==> src/rtl/mesh_boot_sequencer.sv <==
// -----------------------------------------------------------------------------
// mesh_boot_sequencer
//
// Purpose: brings up the cores of a ROW x COLUMN mesh after power-on. For every
// core enabled in the sampled mask it issues one reset command, waits a
// settle interval, then issues one start command carrying that core's program
// address. The commands drive the mesh configuration port.
//
// Optional build macro: MESH_BOOT_RT_CLEAR_EN
//   When defined, an extra phase before the reset phase walks every route-table
//   entry (PROG=1, data=0, address 0 .. 2^FLOW_BITS-1). When undefined, the
//   route-table ports and parameters are absent and go leads straight to the
//   reset phase.
//
// Ports:
//   clock               in   system clock
//   RST                 in   synchronous, active-low reset
//   go                  in   one-cycle request to start a boot sequence
//   core_mask           in   bit i=1 boots core i; sampled when go is accepted
//   busy                out  sequence in progress
//   done                out  high from completion until the next accepted go
//   cmd_valid           out  a command is presented this cycle
//   operation           out  4'b0011 reset, 4'b1010 start, 4'b0000 NOP
//   ON                  out  mesh enable, sticky once sequencing begins
//   core_ID             out  target core of the current (or last) command
//   core_reset          out  high on reset-phase command cycles
//   start               out  high on start-phase command cycles
//   prog_address        out  (core_ID << ADDR_SHIFT) | BOOT_OFFSET on starts
//   PROG                out  route-table programming strobe (optional)
//   route_table_address out  route-table entry being cleared (optional)
//   route_table_data    out  route-table write data, always 0 (optional)
// -----------------------------------------------------------------------------
module mesh_boot_sequencer #(
    parameter int          ROW           = 4,
    parameter int          COLUMN        = 4,
    parameter int          ADDR_SHIFT    = 16,
    parameter logic [31:0] BOOT_OFFSET   = 32'h10,
    parameter int          SETTLE_CYCLES = 4
`ifdef MESH_BOOT_RT_CLEAR_EN
    ,
    parameter int          FLOW_BITS     = 6,
    parameter int          RT_WIDTH      = 4
`endif
) (
    input  logic                        clock,
    input  logic                        RST,
    input  logic                        go,
    input  logic [ROW*COLUMN-1:0]       core_mask,
    output logic                        busy,
    output logic                        done,
    output logic                        cmd_valid,
    output logic [3:0]                  operation,
    output logic                        ON,
    output logic [((ROW*COLUMN > 1) ? $clog2(ROW*COLUMN) : 1)-1:0] core_ID,
    output logic                        core_reset,
    output logic                        start,
    output logic [31:0]                 prog_address
`ifdef MESH_BOOT_RT_CLEAR_EN
    ,
    output logic                        PROG,
    output logic [FLOW_BITS-1:0]        route_table_address,
    output logic [RT_WIDTH-1:0]         route_table_data
`endif
);

    localparam int NUM_CORES = ROW * COLUMN;
    localparam int ID_BITS   = (NUM_CORES > 1) ? $clog2(NUM_CORES) : 1;
    localparam int SET_W     = (SETTLE_CYCLES > 1) ? $clog2(SETTLE_CYCLES) : 1;

    // The settle counter runs SETTLE_CYCLES-1 .. 0, one visible idle cycle per value.
    localparam logic [SET_W-1:0] SETTLE_LOAD =
        SET_W'((SETTLE_CYCLES > 0) ? (SETTLE_CYCLES - 1) : 0);

    localparam logic [3:0] OP_NOP   = 4'b0000;
    localparam logic [3:0] OP_RESET = 4'b0011;
    localparam logic [3:0] OP_START = 4'b1010;

    typedef enum logic [2:0] {
        S_IDLE,
        S_RT_CLEAR,
        S_RESET_PH,
        S_SETTLE,
        S_START_PH,
        S_DONE
    } state_t;

    state_t                 state_q;
    logic [NUM_CORES-1:0]   mask_q;
    logic [SET_W-1:0]       settle_q;
    logic                   busy_q;
    logic                   done_q;
    logic                   cmd_valid_q;
    logic [3:0]             operation_q;
    logic                   on_q;
    logic [ID_BITS-1:0]     core_id_q;
    logic                   core_reset_q;
    logic                   start_q;
    logic [31:0]            prog_address_q;
`ifdef MESH_BOOT_RT_CLEAR_EN
    logic                   prog_q;
    logic [FLOW_BITS-1:0]   rt_addr_q;
`endif

    // Lowest set bit of a mask: {found, index}.
    function automatic logic [ID_BITS:0] lowest_set(input logic [NUM_CORES-1:0] m);
        logic [ID_BITS:0] r;
        r = '0;
        for (int i = NUM_CORES - 1; i >= 0; i--) begin
            if (m[i]) begin
                r = {1'b1, ID_BITS'(i)};
            end
        end
        return r;
    endfunction

    // Program address in 32 bits; bits shifted past bit 31 are dropped.
    function automatic logic [31:0] start_addr(input logic [ID_BITS-1:0] idx);
        logic [31:0] a;
        a = 32'(idx) << ADDR_SHIFT;
        return a | BOOT_OFFSET;
    endfunction

    // Enabled cores strictly above the one just issued. Picking the lowest of
    // these lets masked-out cores be skipped without spending a cycle on them.
    logic [NUM_CORES-1:0] above_mask;
    generate
        for (genvar gi = 0; gi < NUM_CORES; gi++) begin : g_above
            assign above_mask[gi] = mask_q[gi] && (ID_BITS'(gi) > core_id_q);
        end
    endgenerate

    logic [ID_BITS:0] go_pick;     // first core of the incoming mask
    logic [ID_BITS:0] first_pick;  // first core of the latched mask
    logic [ID_BITS:0] next_pick;   // next core after the current one

    assign go_pick    = lowest_set(core_mask);
    assign first_pick = lowest_set(mask_q);
    assign next_pick  = lowest_set(above_mask);

    always_ff @(posedge clock) begin
        if (!RST) begin
            state_q        <= S_IDLE;
            mask_q         <= '0;
            settle_q       <= '0;
            busy_q         <= 1'b0;
            done_q         <= 1'b0;
            cmd_valid_q    <= 1'b0;
            operation_q    <= OP_NOP;
            on_q           <= 1'b0;
            core_id_q      <= '0;
            core_reset_q   <= 1'b0;
            start_q        <= 1'b0;
            prog_address_q <= '0;
`ifdef MESH_BOOT_RT_CLEAR_EN
            prog_q         <= 1'b0;
            rt_addr_q      <= '0;
`endif
        end else begin
            // Command outputs are single-cycle; core_id_q deliberately holds.
            cmd_valid_q    <= 1'b0;
            operation_q    <= OP_NOP;
            core_reset_q   <= 1'b0;
            start_q        <= 1'b0;
            prog_address_q <= '0;

            case (state_q)
                S_IDLE, S_DONE: begin
                    if (go) begin
                        mask_q <= core_mask;
                        busy_q <= 1'b1;
                        done_q <= 1'b0;
                        on_q   <= 1'b1;
`ifdef MESH_BOOT_RT_CLEAR_EN
                        state_q   <= S_RT_CLEAR;
                        prog_q    <= 1'b1;
                        rt_addr_q <= '0;
`else
                        // Search the incoming mask so the first command
                        // appears the cycle after go.
                        if (go_pick[ID_BITS]) begin
                            state_q      <= S_RESET_PH;
                            cmd_valid_q  <= 1'b1;
                            operation_q  <= OP_RESET;
                            core_reset_q <= 1'b1;
                            core_id_q    <= go_pick[ID_BITS-1:0];
                        end else if (SETTLE_CYCLES != 0) begin
                            state_q  <= S_SETTLE;
                            settle_q <= SETTLE_LOAD;
                        end else begin
                            state_q <= S_DONE;
                            busy_q  <= 1'b0;
                            done_q  <= 1'b1;
                        end
`endif
                    end
                end

`ifdef MESH_BOOT_RT_CLEAR_EN
                S_RT_CLEAR: begin
                    if (rt_addr_q == '1) begin
                        prog_q    <= 1'b0;
                        rt_addr_q <= '0;
                        if (first_pick[ID_BITS]) begin
                            state_q      <= S_RESET_PH;
                            cmd_valid_q  <= 1'b1;
                            operation_q  <= OP_RESET;
                            core_reset_q <= 1'b1;
                            core_id_q    <= first_pick[ID_BITS-1:0];
                        end else if (SETTLE_CYCLES != 0) begin
                            state_q  <= S_SETTLE;
                            settle_q <= SETTLE_LOAD;
                        end else begin
                            state_q <= S_DONE;
                            busy_q  <= 1'b0;
                            done_q  <= 1'b1;
                        end
                    end else begin
                        rt_addr_q <= rt_addr_q + FLOW_BITS'(1);
                    end
                end
`endif

                S_RESET_PH: begin
                    if (next_pick[ID_BITS]) begin
                        cmd_valid_q  <= 1'b1;
                        operation_q  <= OP_RESET;
                        core_reset_q <= 1'b1;
                        core_id_q    <= next_pick[ID_BITS-1:0];
                    end else if (SETTLE_CYCLES != 0) begin
                        state_q  <= S_SETTLE;
                        settle_q <= SETTLE_LOAD;
                    end else if (first_pick[ID_BITS]) begin
                        // No settle interval: first start follows the last reset.
                        state_q        <= S_START_PH;
                        cmd_valid_q    <= 1'b1;
                        operation_q    <= OP_START;
                        start_q        <= 1'b1;
                        core_id_q      <= first_pick[ID_BITS-1:0];
                        prog_address_q <= start_addr(first_pick[ID_BITS-1:0]);
                    end else begin
                        state_q <= S_DONE;
                        busy_q  <= 1'b0;
                        done_q  <= 1'b1;
                    end
                end

                S_SETTLE: begin
                    if (settle_q == '0) begin
                        if (first_pick[ID_BITS]) begin
                            state_q        <= S_START_PH;
                            cmd_valid_q    <= 1'b1;
                            operation_q    <= OP_START;
                            start_q        <= 1'b1;
                            core_id_q      <= first_pick[ID_BITS-1:0];
                            prog_address_q <= start_addr(first_pick[ID_BITS-1:0]);
                        end else begin
                            state_q <= S_DONE;
                            busy_q  <= 1'b0;
                            done_q  <= 1'b1;
                        end
                    end else begin
                        settle_q <= settle_q - SET_W'(1);
                    end
                end

                S_START_PH: begin
                    if (next_pick[ID_BITS]) begin
                        cmd_valid_q    <= 1'b1;
                        operation_q    <= OP_START;
                        start_q        <= 1'b1;
                        core_id_q      <= next_pick[ID_BITS-1:0];
                        prog_address_q <= start_addr(next_pick[ID_BITS-1:0]);
                    end else begin
                        state_q <= S_DONE;
                        busy_q  <= 1'b0;
                        done_q  <= 1'b1;
                    end
                end

                default: begin
                    state_q <= S_IDLE;
                    busy_q  <= 1'b0;
                end
            endcase
        end
    end

    assign busy         = busy_q;
    assign done         = done_q;
    assign cmd_valid    = cmd_valid_q;
    assign operation    = operation_q;
    assign ON           = on_q;
    assign core_ID      = core_id_q;
    assign core_reset   = core_reset_q;
    assign start        = start_q;
    assign prog_address = prog_address_q;
`ifdef MESH_BOOT_RT_CLEAR_EN
    assign PROG                = prog_q;
    assign route_table_address = rt_addr_q;
    assign route_table_data    = '0;
`endif

endmodule

==> config.mk <==
export PLATFORM = ihp-sg13g2
export DESIGN_NAME = mesh_boot_sequencer
export DESIGN_NICKNAME = d
export VERILOG_FILES = /design/src/rtl/mesh_boot_sequencer.sv
export SDC_FILE = /design/constraint.sdc
export NUM_CORES = 1
export LEC_CHECK = 0
export BUFFER_PORTS_ARGS = -buffer_cell sg13g2_buf_2
export CORE_ASPECT_RATIO = 2
export CORE_MARGIN = 17
export CORE_UTILIZATION = 51
export CTS_CLUSTER_DIAMETER = 40
export DETAILED_ROUTE_END_ITERATION = 10
export PLACE_DENSITY = 0.79
export REMOVE_ABC_BUFFERS = 1
export SLEW_MARGIN = 20
export SYNTH_ARGS = -nofsm -noshare
export SYNTH_HDL_FRONTEND = slang
export SYNTH_SLANG_ARGS = --single-unit
==> constraint.sdc <==
create_clock -name clock -period 1.48 [get_ports clock]
set_clock_uncertainty 0.1 [all_clocks]
set_input_delay 0.074 -clock clock [delete_from_list [all_inputs] [get_ports clock]]
set_output_delay 0.074 -clock clock [all_outputs]
set_load 0.01 [all_outputs]
==> results of run 1 <==
[metrics by stage]
stage               instance area (sq um)  utilization, %
floorplan                            5030               -
global placement                     6030            64.1
detailed placement                   6030            64.1
CTS                                  6530            69.4
global route                         6680            71.0
finish                               6680            71.0
[worst max-delay path by stage]
| stage | from | end | cells past startpoint |
|---|---|---|---|
| after detailed placement | core_ID[3]$_SDFFE_PN0P_ | core_ID[3]$_SDFFE_PN0P_ | 8 |
| after CTS | mask_q[11]$_SDFFE_PN0P_ | settle_q[1]$_SDFFE_PN0P_ | 8 |
| after global routing | core_ID[1]$_SDFFE_PN0P_ | settle_q[1]$_SDFFE_PN0P_ | 9 |
| final | core_ID[1]$_SDFFE_PN0P_ | settle_q[1]$_SDFFE_PN0P_ | 9 |
| after global placement | core_ID[3]$_SDFFE_PN0P_ | core_ID[3]$_SDFFE_PN0P_ | 8 |
| after floorplan | state_q[0]$_SDFFE_PN0P_ | core_ID[3]$_SDFFE_PN0P_ | 7 |
[flip-flops by register name, summed over array words and instances, names as in the netlist]
name,count
mask_q,16
prog_address,5
core_ID,4
operation,3
state_q,3
settle_q,2
ON,1
busy,1
core_reset,1
done,1
[kinds of logic (layout without fill, tap and decap cells)]
logic type	count (synthesis)	in the layout	synth area share [%]
AND/OR/NAND/NOR	170	170	29.8
AO/OA/AOI/OAI	114	114	22.4
buffers and inverters	67	186	9.78
flip-flops	37	37	36.7
other	2	65	0.294
XOR/XNOR	2	2	0.589
multiplexers	1	1	0.368
[final cells by class]
class | count | share of cell area, %
Multi-Input combinational cell | 287 | 40.7
Tie cell | 65 | 7.07
Timing Repair Buffer | 152 | 21.0
Clock buffer | 9 | 1.96
Inverter | 22 | 1.79
Sequential cell | 37 | 27.3
Clock inverter | 3 | 0.245
[critical path: cells and delay by family (launching register included)]
| family | cells | cell delay [ps] |
|---|---|---|
| and+or+nand+nor | 3 | 350 |
| buffers and inverters | 2 | 250 |
| DFF | 1 | 220 |
| AOI/OAI and AO/OA | 4 | 500 |
[synth_stat cells, drive strengths merged]
master / instances / area (sq um)
a22oi: 12 / 130
nand3b: 1 / 12.7
nor3: 9 / 88.9
nand2: 36 / 261
a221oi: 4 / 58.1
tiehi: 1 / 7.26
a21o: 6 / 76.2
tielo: 1 / 7.26
dfrbpq: 37 / 1810
nor2: 38 / 276
or2: 16 / 145
or4: 1 / 14.5
and2: 8 / 72.6
mux2: 1 / 18.1
a21oi: 51 / 468
o21ai: 41 / 372
nor2b: 8 / 72.6
nand4: 3 / 32.7
or3: 1 / 12.7
nand2b: 24 / 218
xor2: 2 / 29.0
inv: 22 / 120
buf: 45 / 363
nand3: 12 / 109
and4: 1 / 14.5
nor4: 12 / 142
[layer usage]
| layer | GRT usage [%] | vias to the layer above | wire (um) |
|---|---|---|---|
| Metal3 | 10.6 | 205 | 3970 |
| Metal5 | 0 | - | 0 |
| Metal2 | 30.1 | 1456 | 7220 |
| Metal1 | - | 1646 | - |
| Metal4 | 1.90 | 0 | 1310 |
[timing repair]
action | in CTS | in global routing
setup buffers | 7 | 7
endpoints found under the hold margin | 20 | 0
endpoints found under the setup margin | 9 | 21
hold buffers | 17 | 0
pin swaps | 4 | 20
gates resized for setup | 4 | 21
[power by group]
group          total [W]  switching [W]  internal, W
registers        0.00181       0.000143      0.00167
logic            0.00217        0.00121     0.000959
clock network   0.000465       0.000237     0.000229
==> results.cfg, run 1 <==
[run_status]
run_status = finished, violations left
violations = negative setup slack

[grt]
grt-ovfl-total = 0
grt_pass1_wl_um = 19500
grt_use_total_pct = 9.98
grt_max_degree = 9
grt_pass1_vias = 3008
antenna_found_initial = 0

[layout]
seq_area_sq_um = 1820
synthToLayoutAreaGrowth_pct = 35.3
layout_commonest_cell = buf_1
multi_input_area_sq_um = 2710
final_cells = 575
drive_gt1_share_pct = 14.6
layout.cells.most_common_list = buf_1, a21oi_1, buf_2
n_antenna_cell = 0
final_nets = 593
fillers = 502

[sta]
slew_violations = 0
slew_headroom_pct = 87.1
rsz0062_at_grt = true
finalSetupViolCount = 8
timing.final.crit_share_pct = 105
setup_ws_ps = -75.8
drv_fanout = 0
tightest_slew_ps = 323
whs_ps = 76.4
hold_violations = 0
fmaxAchievable_ghz = 0.643
finalCriticalPeriod_ps = 1560
finalSetupTns_ps = -315

[clock_network]
clk_latency_ps = 230
htree_num_levels = 3
numCtsBuffers = 9
clock_path_buffers = 2
cts_num_sinks = 37
cts-root-buf = buf_4
cts_tree = done
clkTransAtPathRegs_ps = 40

[worst_setup_path]
worst-setup-path-type = flop to flop
max_stage_delay_ps = 220
cpMostUsedCell = o21ai_1
end_kind = flop
cp_data_required_time_ps = 1470
critPathLaunchType = flop
r2r_end = settle_q[1]$_SDFFE_PN0P_
reg2reg_slack_ps = -80
r2r_start = core_ID[1]$_SDFFE_PN0P_
cpMaxStageDelayCell = dfrbpq_2
path_cells = buf_8 > nand3_1 > o21ai_1 > o21ai_1 > nor4_2 > buf_4 > nand2_2 > a21o_1 > a221oi_1
reg2reg_depth = 9
cp_data_arrival_time_ps = 1550
path_max_fanout = 8

[drt]
via_per_inst = 5.75
first_pass_iters = 4
drt-total-wl_um = 12500
antenna_left = 0
vias = 3307
drt_iter0_drc = 270
route.detailed.drc = 0
wire_per_inst_um = 21.8

[floorplanning]
tap_cells = 0
pin_count = 65
die_h_um = 173
dieArea_sq_um = 17900
die_w_um = 104
rows = 36
initial_core_util_pct = 52.4
core_area_sq_um = 9410

[placement]
routabilityCongestion = 0.503
pre_cts_ws_ps = -53.1
dp_cells = 535
dpl.hpwl_um = 9890
portBuffers = 36

[yosys]
yosysUniqueCellTypes = 32
ys_ff_latch = 37
post_synth.cell_area_avg_sq_um = 12.6
synth_area_sq_um = 4930
seq_area_frac_synth_pct = 36.7
synthCells = 393
yosysWarnings = 1

[power_and_ir_drop]
ir_worst_vdd_mv = 5.15
fin_total_pwr_w = 0.00444
power.leakage_nw = 199
p_per_area_nw_per_um2 = 665

[run]
maxCapViolCount = 0

[min_path]
hp-start = go
hp-class = input pin to flop
holdPathStages = 4
whs_endpoint = state_q[2]$_SDFFE_PN0P_
Note: power is estimated with default switching activity, not from simulation.
==> run 2, diff against run 1 <==
--- a/config.mk
+++ b/config.mk
@@ -6,7 +6,7 @@
 export NUM_CORES = 1
 export LEC_CHECK = 0
 export BUFFER_PORTS_ARGS = -buffer_cell sg13g2_buf_2
-export CORE_ASPECT_RATIO = 2
+export CORE_ASPECT_RATIO = 1.25
 export CORE_MARGIN = 17
 export CORE_UTILIZATION = 51
 export CTS_CLUSTER_DIAMETER = 40
==> run 2 against run 1 <==
The flow still finishes with violations (negative setup slack). Combinational power barely moved. Register-to-register slack better by 30 ps. Cell area decreased by 0.19%. Via count fell by 0.67%.
==> results.cfg, run 2 (same netlist as run 1, synthesis figures left out) <==
[grt]
grt_pass1_vias = 3060
grt_pass1_wl_um = 18400
grt-ovfl-total = 0
grt_use_total_pct = 9.35
grt_max_degree = 9
antenna_found_initial = 0

[sta]
drv_fanout = 0
hold_violations = 0
rsz0062_at_grt = true
tightest_slew_ps = 323
setup_ws_ps = -45.7
fmaxAchievable_ghz = 0.655
timing.final.crit_share_pct = 103
slew_headroom_pct = 87.1
finalCriticalPeriod_ps = 1530
slew_violations = 0
finalSetupViolCount = 8

[layout]
layout_commonest_cell = buf_1
final_nets = 598
utilization_pct = 72.1
largest_register_ffs = 16
synthToLayoutAreaGrowth_pct = 35.0
final_cells = 580
n_antenna_cell = 0
top_register = mask_q
drive_gt1_share_pct = 14.0
layout.cells.most_common_list = buf_1, buf_2, a21oi_1

[drt]
drt_iter0_drc = 308
vias = 3285
drt-total-wl_um = 11700
wire_per_inst_um = 20.2
first_pass_iters = 5
antenna_left = 0
via_per_inst = 5.66
route.detailed.drc = 0

[worst_setup_path]
cp_data_required_time_ps = 1490
cpMostUsedCell = o21ai_1
path_max_fanout = 7
path_buf_inv = 3
path_cells = buf_8 > or2_1 > o21ai_1 > a21o_1 > nor4_2 > buf_4 > buf_1 > a21oi_1 > o21ai_1 > nor2_1
end_kind = flop
critPathLaunchType = flop
reg2reg_depth = 10
worst-setup-path-type = flop to flop
path_depth = 10
cp_data_arrival_time_ps = 1540
worst_path_dominant_cell_family = compound AO/OA/AOI/OAI gates
cpMaxStageDelayCell = dfrbpq_2
max_stage_delay_ps = 230

[placement]
dp_cells = 536
routabilityCongestion = 0.526
portBuffers = 36
dpl.hpwl_um = 9150

[clock_network]
cts_tree = done
clk_latency_ps = 230
htree_num_levels = 3
clock_path_buffers = 2
numCtsBuffers = 9
cts_num_sinks = 37
clkTransAtPathRegs_ps = 40
cts-root-buf = buf_4

[floorplanning]
die_w_um = 122
die_h_um = 144
pin_count = 65
core_area_sq_um = 9250
tap_cells = 0
initial_core_util_pct = 53.4
rows = 28
dieArea_sq_um = 17600

[power_and_ir_drop]
sw_frac_of_total_pct = 35.0
fin_total_pwr_w = 0.00444
power.leakage_nw = 194
p_seq_share_pct = 40.9
p_int_w = 0.00288
ir_worst_vdd_mv = 13.4
p_sw_w = 0.00155
p_per_area_nw_per_um2 = 666
power_frac_clock_pct = 10.5
pwr-share-comb_pct = 48.6

[run_status]
run_status = finished, violations left
violations = negative setup slack

[run]
maxCapViolCount = 0

[min_path]
holdPathStages = 4
hp-class = input pin to flop
run 2: cell types whose count changed in the layout (fill, tap and decap cells not counted), sizes merged:
cell	before	now
buf	144	149
run 2: cell type report:
| type | count | area (sq um) |
|---|---|---|
| fill | 476 | 2580 |
| timing repair buffer | 157 | 1430 |
| inverter | 22 | 122 |
| tie | 65 | 472 |
| clock buffer | 9 | 131 |
| clock inverter | 3 | 16.3 |
| multi-input combinational | 287 | 2670 |
| sequential | 37 | 1820 |
run 2: routing by layer:
metal	routed length (um)	share of wire, %	GRT usage [%]	vias to the layer above
Metal1	-	-	-	1659
Metal4	829	7.1	0.297	2
Metal3	4630	40	13.0	180
Metal2	6250	53	25.7	1444
Metal5	8	0.068	0	-
run 2: what timing repair did:
item                                    CTS  global route
gates resized for setup                   9            15
hold buffers                             17             0
pin swaps                                12            11
endpoints found under the hold margin    21             0
endpoints found under the setup margin   13            29
setup buffers                             8             8
run 2: power by group through the flow:
stage	clock [W]	combinational, W	sequential [W]
6_report	0.000467	0.00216	0.00181
2_1_floorplan	0	0.00106	0.00187
4_1_cts	0.000477	0.00203	0.00181
3_3_place_gp	0	0.00187	0.00180
3_5_place_dp	0	0.00192	0.00181
5_1_grt	0.000517	0.00237	0.00184
run 2: final timing paths:
check	startpoint	slack, ps	to
worst max-delay path	core_ID[1]$_SDFFE_PN0P_	-50	busy$_SDFFE_PN0P_
worst min-delay path	go	80	state_q[2]$_SDFFE_PN0P_
worst max register to register	core_ID[1]$_SDFFE_PN0P_	-50	busy$_SDFFE_PN0P_
worst min register to register	settle_q[1]$_SDFFE_PN0P_	220	settle_q[1]$_SDFFE_PN0P_
run 2: per-stage QoR:
stage                     setup TNS, ps  cell area [sq um]  worst slack, ps  hold slack [ps]
after floorplan                  -10630               5030             -748             58.6
after global placement             -313               6040            -82.4              166
after detailed placement           -619               6040            -91.9              168
after CTS                             0               6560            0.850             58.0
after global routing              -1380               6660             -148             72.8
final                              -221               6660            -45.7             76.2
run 2: worst register-to-register path: cells and delay by family (launching register included):
| family | cells | stage delay, ps |
|---|---|---|
| AND/OR/NAND/NOR | 3 | 310 |
| flip-flops | 1 | 230 |
| buffers and inverters | 3 | 340 |
| AO/OA/AOI/OAI | 4 | 420 |
==> run 3, diff against run 2 <==
--- a/config.mk
+++ b/config.mk
@@ -7,12 +7,10 @@
 export LEC_CHECK = 0
 export BUFFER_PORTS_ARGS = -buffer_cell sg13g2_buf_2
 export CORE_ASPECT_RATIO = 1.25
-export CORE_MARGIN = 17
 export CORE_UTILIZATION = 51
 export CTS_CLUSTER_DIAMETER = 40
 export DETAILED_ROUTE_END_ITERATION = 10
 export PLACE_DENSITY = 0.79
-export REMOVE_ABC_BUFFERS = 1
 export SLEW_MARGIN = 20
 export SYNTH_ARGS = -nofsm -noshare
 export SYNTH_HDL_FRONTEND = slang
==> run 3 against run 2 <==
The flow still finishes with violations (negative setup slack). Total power is 1.1% higher. Via count hardly changed. Sequential power hardly changed. First-iteration DRC count is 7.1% higher. Sequential cell count stayed put. Global-route usage is 0.18 points lower. Die area is 1.5% higher. Worst setup slack worse by 14 ps. Non-clock buffer count is 4 lower. Cell count stayed put. Register-to-register slack hardly changed. Highest routed layer unchanged.
==> results.cfg, run 3 (same netlist as run 1, synthesis figures left out) <==
[run_status]
run_status = finished, violations left
violations = negative setup slack

[sta]
slew_violations = 0
finalSetupViolCount = 6
hold_violations = 0
fmaxAchievable_ghz = 0.650
setup_ws_ps = -59.3
drv_fanout = 0
rsz0062_at_grt = true
tightest_slew_ps = 218
slew_headroom_pct = 91.3
finalSetupTns_ps = -188
finalCriticalPeriod_ps = 1540
timing.final.crit_share_pct = 104

[worst_setup_path]
cp_data_required_time_ps = 1460
path_buf_inv = 2
worst_path_dominant_cell_family = compound AO/OA/AOI/OAI gates
path_cells = buf_1 > nand2_2 > a22oi_1 > a21oi_2 > nor4_2 > buf_2 > nand2_2 > a21o_1 > a221oi_1
r2r_end = settle_q[1]$_SDFFE_PN0P_
cpMaxStageDelayCell = dfrbpq_2
critPathCapture = settle_q[1]$_SDFFE_PN0P_
max_stage_delay_ps = 240
r2r_start = core_ID[2]$_SDFFE_PN0P_
reg2reg_slack_ps = -60
path_max_fanout = 8
end_kind = flop
cp_data_arrival_time_ps = 1520
reg2reg_depth = 9
worst-setup-path-type = flop to flop
cpMostUsedCell = nand2_2
path_depth = 9
critPathLaunchType = flop
crit_path_start = core_ID[2]$_SDFFE_PN0P_

[layout]
seq_area_sq_um = 1820
synthToLayoutAreaGrowth_pct = 35.1
drive_gt1_share_pct = 13.8
final_nets = 594
fillers = 460
top_register = mask_q
largest_register_ffs = 16
multi_input_area_sq_um = 2690
n_antenna_cell = 0
layout.cells.most_common_list = buf_1, buf_2, a21oi_1
utilization_pct = 72.1
layout_commonest_cell = buf_1

[drt]
drt_iter0_drc = 330
drt-total-wl_um = 12100
vias = 3286
wl_metal4_um = 1320
route.detailed.drc = 0
antenna_left = 0
wire_per_inst_um = 20.9
wl_metal2_um = 6110
first_pass_iters = 5
dr_wl_metal3_um = 4660
via_per_inst = 5.67

[clock_network]
clk_latency_ps = 230
clock_path_buffers = 2
cts-root-buf = buf_4
clkTransAtPathRegs_ps = 50
htree_num_levels = 3
numCtsBuffers = 9
cts_tree = done
cts_num_sinks = 37

[floorplanning]
die_h_um = 145
initial_core_util_pct = 53.4
pin_count = 65
tap_cells = 0
rows = 28
die_w_um = 123
dieArea_sq_um = 17800
core_area_sq_um = 9250

[grt]
grt-ovfl-total = 0
grt_max_degree = 9
grt_pass1_wl_um = 18900
antenna_found_initial = 0
grt_pass1_vias = 3050
grt_use_total_pct = 9.18

[power_and_ir_drop]
power.leakage_nw = 197
p_seq_share_pct = 40.2
p_sw_w = 0.00158
p_int_w = 0.00290
power_frac_clock_pct = 11.4
p_per_area_nw_per_um2 = 673
pwr-share-comb_pct = 48.4
sw_frac_of_total_pct = 35.3
ir_worst_vdd_mv = 7.64

[min_path]
hp-class = input pin to flop

[run]
maxCapViolCount = 0

[placement]
dpl.hpwl_um = 9090
portBuffers = 36
routabilityCongestion = 0.526
## run 3: changes by cell type in the layout (fill, tap and decap cells not counted), sizes merged
cell,change
buf,+2
dlygate4sd3,-2
## run 3: final cells by class
type / count / area share, %
multi-input combinational: 287 / 40.3
sequential: 37 / 27.3
timing repair buffer: 153 / 20.9
tie: 65 / 7.08
clock buffer: 13 / 2.40
inverter: 22 / 1.80
clock inverter: 3 / 0.245
## run 3: power groups by stage
stage | logic (W) | clock network [W] | registers [W]
2_1_floorplan | 0.00122 | 0 | 0.00179
3_3_place_gp | 0.00182 | 0 | 0.00179
3_5_place_dp | 0.00186 | 0 | 0.00180
4_1_cts | 0.00199 | 0.000521 | 0.00179
5_1_grt | 0.00238 | 0.000570 | 0.00182
6_report | 0.00217 | 0.000511 | 0.00180
## run 3: tightest hold or removal path: cells and delay by family
kind                   cells  cell delay [ps]
buffers and inverters      2              150
and+or+nand+nor            1               40
AOI/OAI and AO/OA          1               60
## run 3: per-layer routing
metal	vias up	track usage [%]	part of all wire, %
Metal1	1655	-	-
Metal3	209	12.2	38
Metal4	4	1.07	11
Metal5	-	0	0.30
Metal2	1418	25.3	50
## run 3: stage by stage
step           cells  instance area, sq um  hold WS (ps)  setup slack (ps)  total power (W)
2_1_floorplan    456                  5390          79.8             -65.9          0.00301
3_3_place_gp     528                  5970           164             -2.22          0.00362
3_5_place_dp     528                  5970           166             -45.3          0.00366
4_1_cts          568                  6500          28.2             -6.65          0.00430
5_1_grt          580                  6670          28.4              -145          0.00478
6_report         580                  6670          41.7             -59.3          0.00449
## run 3: worst min-delay path by stage
stage	start	to	slack [ps]	depth (start not counted)
finish	core_mask[8]	mask_q[8]$_SDFFE_PN0P_	40	4
global route	core_mask[8]	mask_q[8]$_SDFFE_PN0P_	30	4
CTS	core_mask[12]	mask_q[12]$_SDFFE_PN0P_	30	4
detailed placement	core_mask[4]	mask_q[4]$_SDFFE_PN0P_	170	3
global placement	core_mask[14]	mask_q[14]$_SDFFE_PN0P_	160	3
floorplan	core_mask[0]	mask_q[0]$_SDFFE_PN0P_	80	2
## run 3: repair_timing
item / in CTS / in global routing
hold endpoints to repair: 18 / 0
setup buffers: 9 / 13
gates cloned: 0 / 0
pin swaps: 7 / 18
resized for setup: 8 / 16
endpoints found under the setup margin: 4 / 21
hold buffers: 15 / 0
